**src/rtl/tank_pkg.sv**
```systemverilog
// Shared direction constants, FSM state and renderer direction encoding for the tank key path.
// Pure declarations: no latency, no flow control.
package tank_pkg;

    localparam logic [3:0] DIR_UP    = 4'b1000;
    localparam logic [3:0] DIR_DOWN  = 4'b0100;
    localparam logic [3:0] DIR_LEFT  = 4'b0010;
    localparam logic [3:0] DIR_RIGHT = 4'b0001;
    localparam logic [3:0] DIR_NONE  = 4'b0000;

    typedef enum logic [1:0] {
        IDLE,
        DELAY,
        REPEAT
    } state_t;

    typedef enum logic [1:0] {
        ENC_UP    = 2'd0,
        ENC_DOWN  = 2'd1,
        ENC_LEFT  = 2'd2,
        ENC_RIGHT = 2'd3
    } dir_enc_t;

    // Priority up > down > left > right; bit order of held matches DIR_* one-hot.
    function automatic logic [3:0] sel_dir_f(input logic [3:0] held);
        if (held[3]) return DIR_UP;
        if (held[2]) return DIR_DOWN;
        if (held[1]) return DIR_LEFT;
        if (held[0]) return DIR_RIGHT;
        return DIR_NONE;
    endfunction

    function automatic dir_enc_t dir_encode(input logic [3:0] dir);
        if (dir[3]) return ENC_UP;
        if (dir[2]) return ENC_DOWN;
        if (dir[1]) return ENC_LEFT;
        return ENC_RIGHT;
    endfunction

endpackage

```
**src/rtl/key_debounce.sv**
```systemverilog
// One raw active-low button: 2-flop synchroniser plus stability counter, active-high level out.
// Level change appears 2+DEB_CYCLES cycles after the raw edge; no backpressure.
module key_debounce #(
    parameter int DEB_CYCLES = 250000
) (
    input  logic clk_25m,
    input  logic rst,
    input  logic raw_n,
    output logic held
);

    localparam int CW = (DEB_CYCLES > 1) ? $clog2(DEB_CYCLES) : 1;
    localparam logic [CW-1:0] CNT_LAST = CW'(DEB_CYCLES - 1);

    logic [1:0]    sync_q, sync_d;
    logic          deb_n_q, deb_n_d;
    logic [CW-1:0] cnt_q, cnt_d;

    always_ff @(posedge clk_25m or posedge rst) begin
        if (rst) begin
            sync_q  <= 2'b11;
            deb_n_q <= 1'b1;
            cnt_q   <= '0;
        end else begin
            sync_q  <= sync_d;
            deb_n_q <= deb_n_d;
            cnt_q   <= cnt_d;
        end
    end

    always_comb begin
        sync_d  = {sync_q[0], raw_n};
        deb_n_d = deb_n_q;
        cnt_d   = '0;
        // The cycle that would make DEB_CYCLES consecutive differing samples flips the level.
        if (sync_q[1] != deb_n_q) begin
            if (cnt_q == CNT_LAST) begin
                deb_n_d = sync_q[1];
            end else begin
                cnt_d = cnt_q + 1'b1;
            end
        end
    end

    assign held = ~deb_n_q;

endmodule

```
**src/rtl/tank_key_ctrl.sv**
```systemverilog
// Debounced tank buttons to frame-aligned one-cycle move/fire commands with first-delay/auto-repeat.
// Commands appear the cycle after frame_tick; no backpressure, at most one move and one fire per frame.
module tank_key_ctrl
    import tank_pkg::*;
#(
    parameter int DEB_CYCLES   = 250000,
    parameter int REPEAT_FIRST = 8,
    parameter int REPEAT_RATE  = 4
) (
    input  logic       clk_25m,
    input  logic       rst,
    input  logic [3:0] keys_n,
    input  logic       fire_n,
    input  logic       frame_tick,
    output logic       move_vld,
    output logic [3:0] move_dir,
    output logic       fire_pulse,
    output logic [3:0] keys_held
);

    logic [3:0] held;
    logic       fire_held;
    logic [3:0] sel_dir;
    logic       fire_rise;

    state_t     state_q, state_d;
    logic [7:0] cnt_q, cnt_d;
    logic [3:0] move_dir_q, move_dir_d;
    logic       move_vld_q, move_vld_d;
    logic       fire_pulse_q, fire_pulse_d;
    logic       pending_q, pending_d;
    logic       fire_prev_q, fire_prev_d;

    for (genvar gi = 0; gi < 4; gi++) begin : g_key
        key_debounce #(.DEB_CYCLES(DEB_CYCLES)) u_key (
            .clk_25m (clk_25m),
            .rst     (rst),
            .raw_n   (keys_n[gi]),
            .held    (held[gi])
        );
    end

    key_debounce #(.DEB_CYCLES(DEB_CYCLES)) u_fire (
        .clk_25m (clk_25m),
        .rst     (rst),
        .raw_n   (fire_n),
        .held    (fire_held)
    );

    assign sel_dir   = sel_dir_f(held);
    assign fire_rise = fire_held & ~fire_prev_q;

    always_ff @(posedge clk_25m or posedge rst) begin
        if (rst) begin
            state_q      <= IDLE;
            cnt_q        <= '0;
            move_dir_q   <= DIR_NONE;
            move_vld_q   <= 1'b0;
            fire_pulse_q <= 1'b0;
            pending_q    <= 1'b0;
            fire_prev_q  <= 1'b0;
        end else begin
            state_q      <= state_d;
            cnt_q        <= cnt_d;
            move_dir_q   <= move_dir_d;
            move_vld_q   <= move_vld_d;
            fire_pulse_q <= fire_pulse_d;
            pending_q    <= pending_d;
            fire_prev_q  <= fire_prev_d;
        end
    end

    always_comb begin
        state_d      = state_q;
        cnt_d        = cnt_q;
        move_dir_d   = move_dir_q;
        move_vld_d   = 1'b0;
        fire_pulse_d = 1'b0;
        pending_d    = pending_q;
        fire_prev_d  = fire_held;

        if (frame_tick) begin
            case (state_q)
                IDLE: begin
                    if (sel_dir != DIR_NONE) begin
                        move_vld_d = 1'b1;
                        move_dir_d = sel_dir;
                        cnt_d      = 8'(REPEAT_FIRST);
                        state_d    = DELAY;
                    end
                end
                DELAY, REPEAT: begin
                    if (sel_dir == DIR_NONE) begin
                        state_d = IDLE;
                    end else if (sel_dir != move_dir_q) begin
                        move_vld_d = 1'b1;
                        move_dir_d = sel_dir;
                        cnt_d      = 8'(REPEAT_FIRST);
                        state_d    = DELAY;
                    end else if (cnt_q == 8'd1) begin
                        move_vld_d = 1'b1;
                        cnt_d      = 8'(REPEAT_RATE);
                        state_d    = REPEAT;
                    end else begin
                        cnt_d = cnt_q - 8'd1;
                    end
                end
                default: state_d = IDLE;
            endcase
            fire_pulse_d = pending_q;
            pending_d    = 1'b0;
        end

        // An edge landing on the tick itself survives the clear and goes out next frame.
        if (fire_rise) begin
            pending_d = 1'b1;
        end
    end

    assign move_vld   = move_vld_q;
    assign move_dir   = move_dir_q;
    assign fire_pulse = fire_pulse_q;
    assign keys_held  = held;

endmodule

```
**config.mk**
```make
export PLATFORM = ihp-sg13g2
export DESIGN_NAME = tank_key_ctrl
export DESIGN_NICKNAME = d
export VERILOG_FILES = /design/src/rtl/tank_pkg.sv /design/src/rtl/key_debounce.sv /design/src/rtl/tank_key_ctrl.sv
export SDC_FILE = /design/constraint.sdc
export NUM_CORES = 1
export LEC_CHECK = 0
export BUFFER_PORTS_ARGS = -buffer_cell sg13g2_buf_2
export CORE_MARGIN = 24
export CORE_UTILIZATION = 32
export CTS_BUF_LIST = sg13g2_buf_4
export DETAILED_ROUTE_END_ITERATION = 8
export PLACE_DENSITY = 0.47
export SKIP_CTS_REPAIR_TIMING = 1
export SYNTH_ARGS = -nofsm -noshare
export SYNTH_HDL_FRONTEND = slang
export SYNTH_SLANG_ARGS = --single-unit
```
**constraint.sdc**
```tcl
create_clock -name clk_25m -period 3.67 [get_ports clk_25m]
set_input_delay 0.734 -clock clk_25m [delete_from_list [all_inputs] [get_ports clk_25m]]
set_output_delay 0.734 -clock clk_25m [all_outputs]
set_load 0.01 [all_outputs]
```
Yosys cells after proc, flatten, opt, wreduce, memory -nomap -nowiden --
Cells that the tools add are included.
Cells by class: muxes and demuxes 50, equal/unequal tests 18, bitwise operators 7, add/subtract/negate cells 6, reduce and logical (&&, ||, !) cells 14
Operator list (count):
- 18-bit 2-to-1 mux | 10
- 18-bit by 1-bit adder with 18-bit output, second input constant | 5
- 18-bit == test, second input constant | 5
- 4-bit 2-to-1 mux | 11
- 8-bit 2-to-1 mux | 4
- 1-bit 2-to-1 mux | 17
- 8-bit case mux with 2 select lines | 1
- 2-bit AND reduction | 5
- 8-bit by 1-bit == test with 1-bit output, second input constant | 1
- 2-bit 2-to-1 mux | 4
- 4-bit case mux with 2 select lines | 1
- 8-bit by 1-bit subtractor with 8-bit output, second input constant | 1
- 2-bit inequality test, second input constant | 3
- 1-bit inverter | 6
- 1-bit inequality test | 5
- 5-bit AND reduction | 1
- 4-bit zero test | 1
- 4-bit inequality test | 1
- 4-bit inequality test, second input constant | 1
- 2-bit case mux with 2 select lines | 1
- 4-bit AND reduction | 1
- 2-bit nonzero test | 2
- 4-bit nonzero test | 1
- 3-bit AND reduction | 1
- other kinds (6) | 6
Storage, ports and cells: word-level logic and storage cells 117, input port bits 8, bits in registers 123, output and inout bits 10

Depth between registers and ports, before layout --
Gate-level depths: netlist (run 1).
word-level depth 16, gate-level depth with buffers 9, gate-level depth less buffers 6

Hierarchy --
From an unflattened synthesis (run 1), not the netlist that was laid out.
Unflattened totals: cell total of the unflattened synthesis 611, area total of the unflattened synthesis 10890.0 µm²
Modules (own cells, without submodules):
- key_debounce | cells an instance 101, area each 1821.7 µm², seq. area each 1028.8 µm², instances 5
- tank_key_ctrl | cells an instance 106, area each 1781.7 µm², seq. area each 881.8 µm², instances 1

Worst setup path before layout (run 1) --
No wires, ideal clock.
kind input port to flip-flop, start point input port frame_tick, end point register move_dir_q[3], in the netlist move_dir[3], path buffers 2, slack 2.154 ns, stages 7, arrival 1.394 ns, cells stage by stage buf_1 -> nand2_1 -> nor2_1 -> inv_1 -> o21ai_1 -> buf_4 -> mux2_1
On the way: cells in the longest elaborated chain, start to end 1
Ends and longest elaborated chain:
- from (decl) | line tank_key_ctrl.sv:14 | input logic frame_tick,
- 5-bit AND reduction (no source line)
- to (signal assigned) | line tank_key_ctrl.sv:65 | move_dir_q <= move_dir_d;
- to (decl) | line tank_key_ctrl.sv:28 | logic [3:0] move_dir_q, move_dir_d;
Every way passes these cells. A chain may end at the register's enable or synchronous reset.

Final worst setup path (run 1) --
start point register u_fire.cnt_q[0], end point register u_fire.cnt_q[15]
On the way: cells in the longest elaborated chain, start to end 3
Ends and longest elaborated chain:
- from (decl) | line key_debounce.sv:17 | logic [CW-1:0] cnt_q, cnt_d;
- from (signal assigned) | line key_debounce.sv:27 | cnt_q <= cnt_d;
- 18-bit by 1-bit adder with 18-bit output or 18-bit == test (tied branches) | line key_debounce.sv:40, key_debounce.sv:37
- 18-bit 2-to-1 mux * | line key_debounce.sv:37 | if (cnt_q == CNT_LAST) begin
- 18-bit 2-to-1 mux * | line key_debounce.sv:36 | if (sync_q[1] != deb_n_q) begin
- net u_fire.cnt_d[15] | line key_debounce.sv:17
Mark *: on every way through the listed nets, which the timed path passes. The rest lies on a longest branch.

==> out/metrics.cfg, run 1 <==
[layout]
syn_to_final_growth_pct = 7.49
n_antenna_cell = 0
fin_cells = 669
drive_gt1_share_pct = 11.2
fin_nets = 674
nFillCells = 2073

[pwr]
powerDensity_nw_per_um2 = 237
power_leakage_nw = 1350
power.total_mw = 2.73
vdd_ir_drop_max_mv = 2.99

[logic_synthesis]
syn_avg_cell_area_sq_um = 17.7
synth_cells = 606
yosysWarnings = 1
synth_seq_cells = 123
synth_fp_nets = 614
synth_top_area_share_pct = 56.2
synth_largest_area_cell = dfrbpq_1
ys_types = 32
ys_top_cells_by_area = dfrbpq_1, xnor2_1, nor2_1, xor2_1, nand2_1
netlist_area_sq_um = 10700
seq_area_frac_synth_pct = 56.2

[drt]
routed-wl-metal4_um = 117
drt-total-wl_um = 15600
first_pass_iters = 4
via_count = 4033
drt_iter0_drc = 183
wl_metal2_um = 8390
viasPerCell = 6.03
drtAntennaViolNets = 0
post_drt_wl_per_cell_um = 23.3
routed-wl-metal3_um = 7110
route.detailed.drc = 0

[place]
dpl.hpwl_um = 11200
routabilityCongestion = 0.469
dp_cells = 615
numPortBuffers = 17

[floorplanning]
rows = 47
io_pins = 18
die_w_um = 231
fp.dieH_um = 231
initial_core_util_pct = 33.0
tap_cells = 0
fp.coreArea_sq_um = 32500
dieArea_sq_um = 53400

[clock_tree]
cts.clk_slew.worst_paths_ns = 0.04
numCtsBuffers = 49
htreeDepth = 5
clock_sinks = 123
clockBufferDepth = 3
clk_latency_ns = 0.39
cts_tree = done
cts_root_buf = buf_4

[timing]
hold_violations = 0
slew_headroom_pct = 82.5
finalSetupViolCount = 0
rsz0062_at_grt = no
finClkSkew_ns = 0.0103
tightestPinTransition_ns = 0.438
drv_fanout = 1
fmax_mhz = 629
period_share_pct = 43.3
period_needed_ns = 1.59
tns_ns = 0
finalMaxSlewViolations = 0

[setup_path]
cp.required_ns = 3.94
r2r_setup_slack_ns = 2.08
cp_max_fo = 6
critPathKind = register to register
arrival_ns = 1.85
critPathLaunchType = register
end_kind = register
reg2reg_depth = 6

[min_path]
min_path_cells = 0
hold_path.class = register to register

[global_routing]
overflow = 0
grt_use_total_pct = 4.04
grt_max_degree = 17
grt_pass1_vias = 4326
antenna_found_initial = 0
grt_pass1_wl_um = 25900

[outcome]
violations = max-fanout violations
status = finished with violations

[job]
max_cap_violations = 0

## metrics by stage
step	util, %	instance area [sq um]	hold WS [ns]	setup slack [ns]
after floorplan	-	10700	0.184	0.623
after global placement	33.2	10800	0.187	1.73
after detailed placement	33.2	10800	0.184	1.69
after CTS	35.5	11500	0.186	2.06
after global routing	35.5	11500	0.194	1.94
final	35.5	11500	0.188	2.08
## per-layer routing
layer   track usage (%)  vias to the layer above  part of all wire [%]
Metal5                0                        -                     0
Metal4                0                        0                  0.75
Metal3             6.78                       33                    46
Metal2             9.68                     1805                    54
Metal1                -                     2195                     -
## cell families (layout without fill, tap and decap cells)
family | count (synthesis) | in the layout | synth area share [%]
multiplexers | 4 | 4 | 0.676
AND/OR/NAND/NOR | 285 | 285 | 23.4
XOR/XNOR | 93 | 93 | 12.6
buffers and inverters | 74 | 137 | 4.63
flip-flops | 123 | 123 | 56.2
AO/OA/AOI/OAI | 27 | 27 | 2.52
## worst max-delay path, stage by stage (launching register included)
cell	delay, ns
dfrbpq_1	0.23
nand4_1	0.36
nor4_2	0.29
nand4_1	0.31
nor2_1	0.14
xnor2_1	0.11
nor2_1	0.04
## synthesized netlist by cell type
cell type    n
or4_1        3
nor4_2       3
nand4_1     17
nand3_1     26
a21oi_1      5
and3_1       5
nor2b_1      2
buf_1       27
o21ai_1     13
nor2_1     108
a22oi_1      5
nor3_1      20
mux2_1       4
buf_2        5
nand3b_1     2
a221oi_1     1
nor4_1      18
xor2_1      36
or2_1       10
inv_1       40
nor3_2       2
nand2_1     44
and2_1       7
or3_1        1
dfrbpq_1   123
buf_8        1
xnor2_1     57
and4_1       7
buf_4        1
nor2_2       3
a21o_1       3
nand2b_1     7
## layout make-up
class	count	area, sq um	share of cell area (%)
Multi-Input combinational cell	409	4210	36.5
Clock buffer	49	711	6.17
Clock inverter	5	27.2	0.236
Timing Repair Buffer	43	345	2.99
Sequential cell	123	6030	52.2
Inverter	40	218	1.89
## path summary, 6_finish.rpt
check	start	end
min in group asynchronous	rst	u_fire.cnt_q[5]$_DFF_PP0_
max in group asynchronous	rst	g_key[2].u_key.cnt_q[16]$_DFF_PP0_
max	u_fire.cnt_q[0]$_DFF_PP0_	u_fire.cnt_q[15]$_DFF_PP0_
min reg2reg	g_key[3].u_key.sync_q[0]$_DFF_PP1_	g_key[3].u_key.sync_q[1]$_DFF_PP1_
max reg2reg	u_fire.cnt_q[0]$_DFF_PP0_	u_fire.cnt_q[15]$_DFF_PP0_
min	g_key[3].u_key.sync_q[0]$_DFF_PP1_	g_key[3].u_key.sync_q[1]$_DFF_PP1_
## sequential cells by signal (all words and copies together), names as in the netlist
signal               count
g_key.u_key.sync_q       8
g_key.u_key.cnt_q       72
move_dir                 4
fire_prev_q              1
cnt_q                    8
fire_pulse               1
pending_q                1
u_fire.cnt_q            18
g_key.u_key.deb_n_q      4
u_fire.deb_n_q           1
move_vld                 1
u_fire.sync_q            2
state_q                  2
## report_power, final
part | switching [mW] | internal, mW
registers | 0.0105 | 1.82
logic | 0.0349 | 0.0158
clock network | 0.356 | 0.489
total | 0.401 | 2.33
## cell usage in the layout (no fill, tap or decap), drive strengths merged, types with 3 or more instances in the layout
master and count:
dfrbpq 123, nand2b 7, or4 3, nor2 111, xnor2 57, inv 45, a22oi 5, and3 5
nand3 26, nand4 17, nand2 44, a21o 3, xor2 36, or2 10, nor3 22, and4 7
nor4 21, o21ai 13, mux2 4, and2 7, buf 92, a21oi 5
Power figures use the tool's default switching activity.
==> inputs of run 2 (changes only) <==
--- a/config.mk
+++ b/config.mk
@@ -10,7 +10,7 @@
 export CORE_UTILIZATION = 32
 export CTS_BUF_LIST = sg13g2_buf_4
 export DETAILED_ROUTE_END_ITERATION = 8
-export PLACE_DENSITY = 0.47
+export PLACE_DENSITY = 0.49
 export SKIP_CTS_REPAIR_TIMING = 1
 export SYNTH_ARGS = -nofsm -noshare
 export SYNTH_HDL_FRONTEND = slang
==> constraint.sdc (replaced) <==
create_clock -name clk_25m -period 1.35 [get_ports clk_25m]
set_input_delay 0.27 -clock clk_25m [delete_from_list [all_inputs] [get_ports clk_25m]]
set_output_delay 0.27 -clock clk_25m [all_outputs]
set_load 0.01 [all_outputs]
==> run 2 against run 1 <==
Against the previous run:
- the flow still finishes with violations (max-fanout violations)
- register-to-register slack got worse by 2.0 ns
- clock skew fell by 0.0036 ns
- first-iteration DRC count fell by 37%
- wire length fell by 0.69%
- hold slack got worse by 0.082 ns
- critical path depth did not move
- non-clock buffer count rose by 37
- critical endpoint is now move_dir[3]$_DFFE_PP0P_
- highest routed layer unchanged
==> out/metrics.cfg, run 2 (synthesis gave the netlist of run 1 again) <==
[floorplanning]
dieArea_sq_um = 53400  ; unchanged
initial_core_util_pct = 33.0  ; unchanged
rows = 47  ; unchanged
fp.coreArea_sq_um = 32500  ; unchanged
tap_cells = 0  ; unchanged
fp.dieH_um = 231  ; unchanged
io_pins = 18  ; unchanged
die_w_um = 231  ; unchanged

[clock_tree]
htreeDepth = 5  ; unchanged
cts_tree = done
clock_sinks = 123  ; unchanged
cts_root_buf = buf_4
clk_latency_ns = 0.38  ; about the same
numCtsBuffers = 49  ; unchanged
clockBufferDepth = 3  ; unchanged
cts.clk_slew.worst_paths_ns = 0.04  ; about the same

[layout]
top_regs = g_key.u_key.cnt_q x72, u_fire.cnt_q x18
layout_common_cells = dfrbpq_1, nor2_1, xnor2_1
nFillCells = 2051  ; -1.1%
fin_nets = 711  ; +5.5%
syn_to_final_growth_pct = 10.9
utilization_pct = 36.6  ; +1.1 points
largest_reg_flops = 72  ; unchanged
top_register = g_key.u_key.cnt_q
fin_area_sq_um = 11900  ; +3.1%
drive_gt1_share_pct = 12.3  ; +1.1 points
final_common_cell = dfrbpq_1
n_antenna_cell = 0  ; unchanged

[place]
dpl.hpwl_um = 11200  ; -0.51%
dpl_cell_area_sq_um = 11000  ; +2.1%
routabilityCongestion = 0.462  ; -1.6%
numPortBuffers = 17  ; unchanged

[setup_path]
reg2reg_depth = 6  ; unchanged
critPathLaunchType = register
critPathKind = register to register
cp_max_fo = 6  ; unchanged
crit_start = g_key[2].u_key.deb_n_q$_DFFE_PP1P_
reg2reg_from = g_key[2].u_key.deb_n_q$_DFFE_PP1P_
r2r_end = move_dir[3]$_DFFE_PP0P_
endpoint = move_dir[3]$_DFFE_PP0P_
arrival_ns = 1.52  ; -0.33 ns
end_kind = register
cp.required_ns = 1.61  ; -2.33 ns
r2r_setup_slack_ns = 0.09  ; -1.99 ns

[global_routing]
grt_pass1_vias = 4402  ; +1.8%
grt_pass1_wl_um = 25700  ; -0.72%
overflow = 0  ; unchanged
grt_use_total_pct = 3.96  ; -0.078 points
grt_max_degree = 17  ; unchanged
antenna_found_initial = 0  ; unchanged

[timing]
tightestPinTransition_ns = 0.278  ; -0.160 ns
hold_ws_ns = 0.106  ; -0.0824 ns
hold_violations = 0  ; unchanged
slew_headroom_pct = 88.9  ; +6.4 points
fmax_mhz = 791  ; +26%
period_share_pct = 93.6  ; +50 points
drv_fanout = 1  ; unchanged
period_needed_ns = 1.26  ; -0.325 ns
finalMaxSlewViolations = 0  ; unchanged
tns_ns = 0  ; unchanged
finalSetupViolCount = 0  ; unchanged
finClkSkew_ns = 0.00670  ; -0.00360 ns
rsz0062_at_grt = yes

[pwr]
swShare_pct = 14.6  ; -0.12 points
p_int_mw = 6.35  ; +170%
vdd_ir_drop_max_mv = 7.42  ; +150%
power_switching_mw = 1.08  ; +170%
p_clk_share_pct = 30.8  ; -0.2 points
comb_power_share_pct = 2.1  ; +0.2 points
power_leakage_nw = 1330  ; -1.3%
p_seq_share_pct = 67.1  ; about the same
powerDensity_nw_per_um2 = 625  ; +160%

[outcome]
violations = max-fanout violations
status = finished with violations

[drt]
via_count = 4136  ; +2.6%
drtAntennaViolNets = 0  ; unchanged
routed-wl-metal3_um = 6930  ; -2.6%
drt-total-wl_um = 15500  ; -0.69%
viasPerCell = 5.86  ; -2.8%
wl_metal2_um = 8460  ; +0.92%
route.detailed.drc = 0  ; unchanged
post_drt_wl_per_cell_um = 22.0  ; -5.9%
first_pass_iters = 4  ; unchanged
routed-wl-metal4_um = 115  ; -1.7%
drt_iter0_drc = 115  ; -37%

[min_path]
hold_path.class = input port to register
min_path_cells = 2  ; +2

[job]
max_cap_violations = 0  ; unchanged

-- run 2: worst min path at each step --
stage	from	endpoint	slack (ns)
global route	frame_tick	fire_pulse$_DFF_PP0_	0.06
detailed placement	g_key[3].u_key.sync_q[0]$_DFF_PP1_	g_key[3].u_key.sync_q[1]$_DFF_PP1_	0.18
CTS	keys_n[0]	g_key[0].u_key.sync_q[0]$_DFF_PP1_	-0.03
finish	frame_tick	fire_pulse$_DFF_PP0_	0.11
floorplan	g_key[0].u_key.sync_q[0]$_DFF_PP1_	g_key[0].u_key.sync_q[1]$_DFF_PP1_	0.18
global placement	g_key[3].u_key.sync_q[0]$_DFF_PP1_	g_key[3].u_key.sync_q[1]$_DFF_PP1_	0.18
-- run 2: per-stage QoR --
| step | instances | setup WS (ns) | total power, mW |
|---|---|---|---|
| floorplan | 606 | 0.0229 | 5.13 |
| global placement | 642 | 0.0812 | 5.18 |
| detailed placement | 642 | 0.0774 | 5.19 |
| CTS | 696 | 0.0418 | 7.49 |
| global route | 706 | -0.00708 | 7.72 |
| finish | 706 | 0.0858 | 7.43 |
-- run 2: critical path: stages (launching register included) --
cell,delay [ns]
dfrbpq_2,0.21
or2_1,0.12
o21ai_1,0.13
nand3_1,0.14
and3_1,0.12
o21ai_1,0.22
mux2_1,0.21
-- run 2: layout make-up --
cell class	instances	area [sq um]	area share, %
Clock buffer	49	711	5.98
Inverter	40	223	1.88
Multi-Input combinational cell	409	4220	35.5
Timing Repair Buffer	80	684	5.75
Clock inverter	5	27.2	0.229
Sequential cell	123	6030	50.7
-- run 2: per-layer routing --
layer	part of all wire [%]	vias up	track usage, %
Metal1	-	2282	-
Metal2	55	1827	9.47
Metal3	45	27	6.67
Metal4	0.74	0	0
Metal5	0	-	0
-- run 2: power groups by stage --
stage / registers [mW] / clock network, mW / logic, mW
final: 4.98 / 2.29 / 0.158
after detailed placement: 5.03 / 0 / 0.153
after CTS: 4.98 / 2.36 / 0.154
after floorplan: 5.03 / 0 / 0.0956
after global placement: 5.03 / 0 / 0.152
after global routing: 4.98 / 2.55 / 0.181
==> inputs of run 3 (changes only) <==
--- a/config.mk
+++ b/config.mk
@@ -10,6 +10,7 @@
 export CORE_UTILIZATION = 32
 export CTS_BUF_LIST = sg13g2_buf_4
 export DETAILED_ROUTE_END_ITERATION = 8
+export GPL_TIMING_DRIVEN = 0
 export PLACE_DENSITY = 0.49
 export SKIP_CTS_REPAIR_TIMING = 1
 export SYNTH_ARGS = -nofsm -noshare
==> run 3 against run 2 <==
Against the previous run:
- the flow still finishes with violations (max-fanout violations)
- total power is 0.14% higher
- combinational power rose by 4%
- register-to-register slack worse by 0.07 ns
- flip-flop and latch count did not move
- via count increased by 3.1%
- critical path depth grew 1
- critical path type unchanged
- critical endpoint is now g_key[3].u_key.cnt_q[16]$_DFF_PP0_
- largest power group unchanged
==> out/metrics.cfg, run 3 (synthesis gave the netlist of run 1 again) <==
[setup_path]
cp.required_ns = 1.61  ; about the same
arrival_ns = 1.60  ; +0.08 ns
cp_max_fo = 4  ; -2
end_kind = register
critPathLaunchType = register
reg2reg_from = g_key[3].u_key.cnt_q[1]$_DFF_PP0_
crit_start = g_key[3].u_key.cnt_q[1]$_DFF_PP0_
critPathKind = register to register

[drt]
wl_metal2_um = 9650  ; +14%
route.detailed.drc = 0  ; unchanged
post_drt_wl_per_cell_um = 22.5  ; +2.6%
drt_iter0_drc = 127  ; +10%
routed-wl-metal3_um = 6720  ; -3.0%
via_count = 4264  ; +3.1%
routed-wl-metal4_um = 181  ; +57%
drtAntennaViolNets = 0  ; unchanged
first_pass_iters = 4  ; unchanged
topRoutingLayerUsed = Metal5
drt-total-wl_um = 16600  ; +6.8%
viasPerCell = 5.80  ; -0.97%

[timing]
rsz0062_at_grt = yes
drv_fanout = 1  ; unchanged
finalSetupViolCount = 0  ; unchanged
period_needed_ns = 1.34  ; +0.0716 ns
finalMaxSlewViolations = 0  ; unchanged
slew_headroom_pct = 87.7  ; -1.3 points
hold_violations = 0  ; unchanged
tightestPinTransition_ns = 0.309  ; +0.0315 ns
period_share_pct = 98.9  ; +5.3 points
fmax_mhz = 749  ; -5.4%
finClkSkew_ns = 0.00821  ; +0.00150 ns
tns_ns = 0  ; unchanged

[layout]
fin_cells = 735  ; +4.1%
final_common_cell = dfrbpq_1
seqCellArea_sq_um = 6040  ; +0.21%
nFillCells = 2076  ; +1.2%
largest_reg_flops = 72  ; unchanged
layout_common_cells = dfrbpq_1, nor2_1, buf_1
syn_to_final_growth_pct = 13.6
top_register = g_key.u_key.cnt_q
top_regs = g_key.u_key.cnt_q x72, u_fire.cnt_q x18
n_antenna_cell = 0  ; unchanged
fin_area_sq_um = 12200  ; +2.5%
fin_nets = 740  ; +4.1%
drive_gt1_share_pct = 13.9  ; +1.6 points
multi_input_area_sq_um = 4240  ; +0.56%

[place]
routabilityCongestion = 0.463  ; +0.39%
dpl.hpwl_um = 11700  ; +4.4%
dpl_cell_area_sq_um = 11100  ; +0.59%
dp_cells = 650  ; +1.2%
numPortBuffers = 16  ; -1

[floorplanning]
rows = 47  ; unchanged
tap_cells = 0  ; unchanged
io_pins = 18  ; unchanged
die_w_um = 231  ; unchanged
dieArea_sq_um = 53400  ; unchanged
initial_core_util_pct = 33.0  ; unchanged
fp.coreArea_sq_um = 32500  ; unchanged
fp.dieH_um = 231  ; unchanged

[job]
max_cap_violations = 0  ; unchanged

[clock_tree]
clock_sinks = 123  ; unchanged
cts_tree = done
htreeDepth = 5  ; unchanged
cts_root_buf = buf_4
clockBufferDepth = 3  ; unchanged
cts.clk_slew.worst_paths_ns = 0.03  ; about the same
numCtsBuffers = 49  ; unchanged
clk_latency_ns = 0.38  ; about the same

[pwr]
powerDensity_nw_per_um2 = 610  ; -2.3%
power_leakage_nw = 1310  ; -1.6%
vdd_ir_drop_max_mv = 8.37  ; +13%
power.total_mw = 7.44  ; +0.14%

[global_routing]
grt_pass1_wl_um = 27000  ; +4.9%
grt_max_degree = 17  ; unchanged
grt_use_total_pct = 4.20  ; +0.24 points
grt_pass1_vias = 4478  ; +1.7%
antenna_found_initial = 0  ; unchanged
overflow = 0  ; unchanged

[outcome]
violations = max-fanout violations
status = finished with violations

[min_path]
hold_start = frame_tick
hold_path.class = input port to register

[run 3: cell count changes in the layout (fill, tap and decap cells not counted), sizes merged]
cell	change
buf	+29
[run 3: through the flow]
step           utilization (%)  setup slack [ns]  hold WS, ns
3_3_place_gp              33.5            -0.128        0.186
6_report                  37.5            0.0142        0.127
3_5_place_dp              34.1            -0.118        0.186
4_1_cts                   36.4            -0.129      -0.0278
5_1_grt                   37.5           -0.0699       0.0857
2_1_floorplan                -            0.0229        0.184
[run 3: worst paths after layout]
path                                                       to  slack (ns)  cells after the start
min                                      fire_pulse$_DFF_PP0_        0.13                      2
max in group asynchronous   g_key[3].u_key.cnt_q[1]$_DFF_PP0_        0.31                      6
max reg2reg                g_key[3].u_key.cnt_q[16]$_DFF_PP0_        0.01                      7
max                        g_key[3].u_key.cnt_q[16]$_DFF_PP0_        0.01                      7
min reg2reg                g_key[0].u_key.sync_q[1]$_DFF_PP1_        0.19                      0
min in group asynchronous             move_dir[3]$_DFFE_PP0P_        0.26                      3
[run 3: worst max-delay path, stage by stage (launching register included)]
cell	delay (ns)
dfrbpq_2	0.19
and4_1	0.18
buf_8	0.09
nand4_1	0.21
nor4_2	0.23
nand3_1	0.14
xor2_1	0.14
nor2_2	0.05
[run 3: layout make-up]
cell class / instances / share of cell area, %
sequential: 123 / 49.5
multi-input combinational: 409 / 34.8
clock buffer: 49 / 5.83
timing repair buffer: 77 / 5.46
buffer: 32 / 2.29
inverter: 40 / 1.84
clock inverter: 5 / 0.223
[run 3: layer usage]
metal,GRT usage [%],vias to the layer above
Metal2,10.6,1874
Metal1,-,2341
Metal5,0,-
Metal3,6.62,47
Metal4,0,2
[run 3: power by group]
| group | switching (mW) | internal, mW |
|---|---|---|
| Clock | 0.957 | 1.33 |
| Combinational | 0.107 | 0.0578 |
| Sequential | 0.0269 | 4.96 |
| Total | 1.09 | 6.35 |
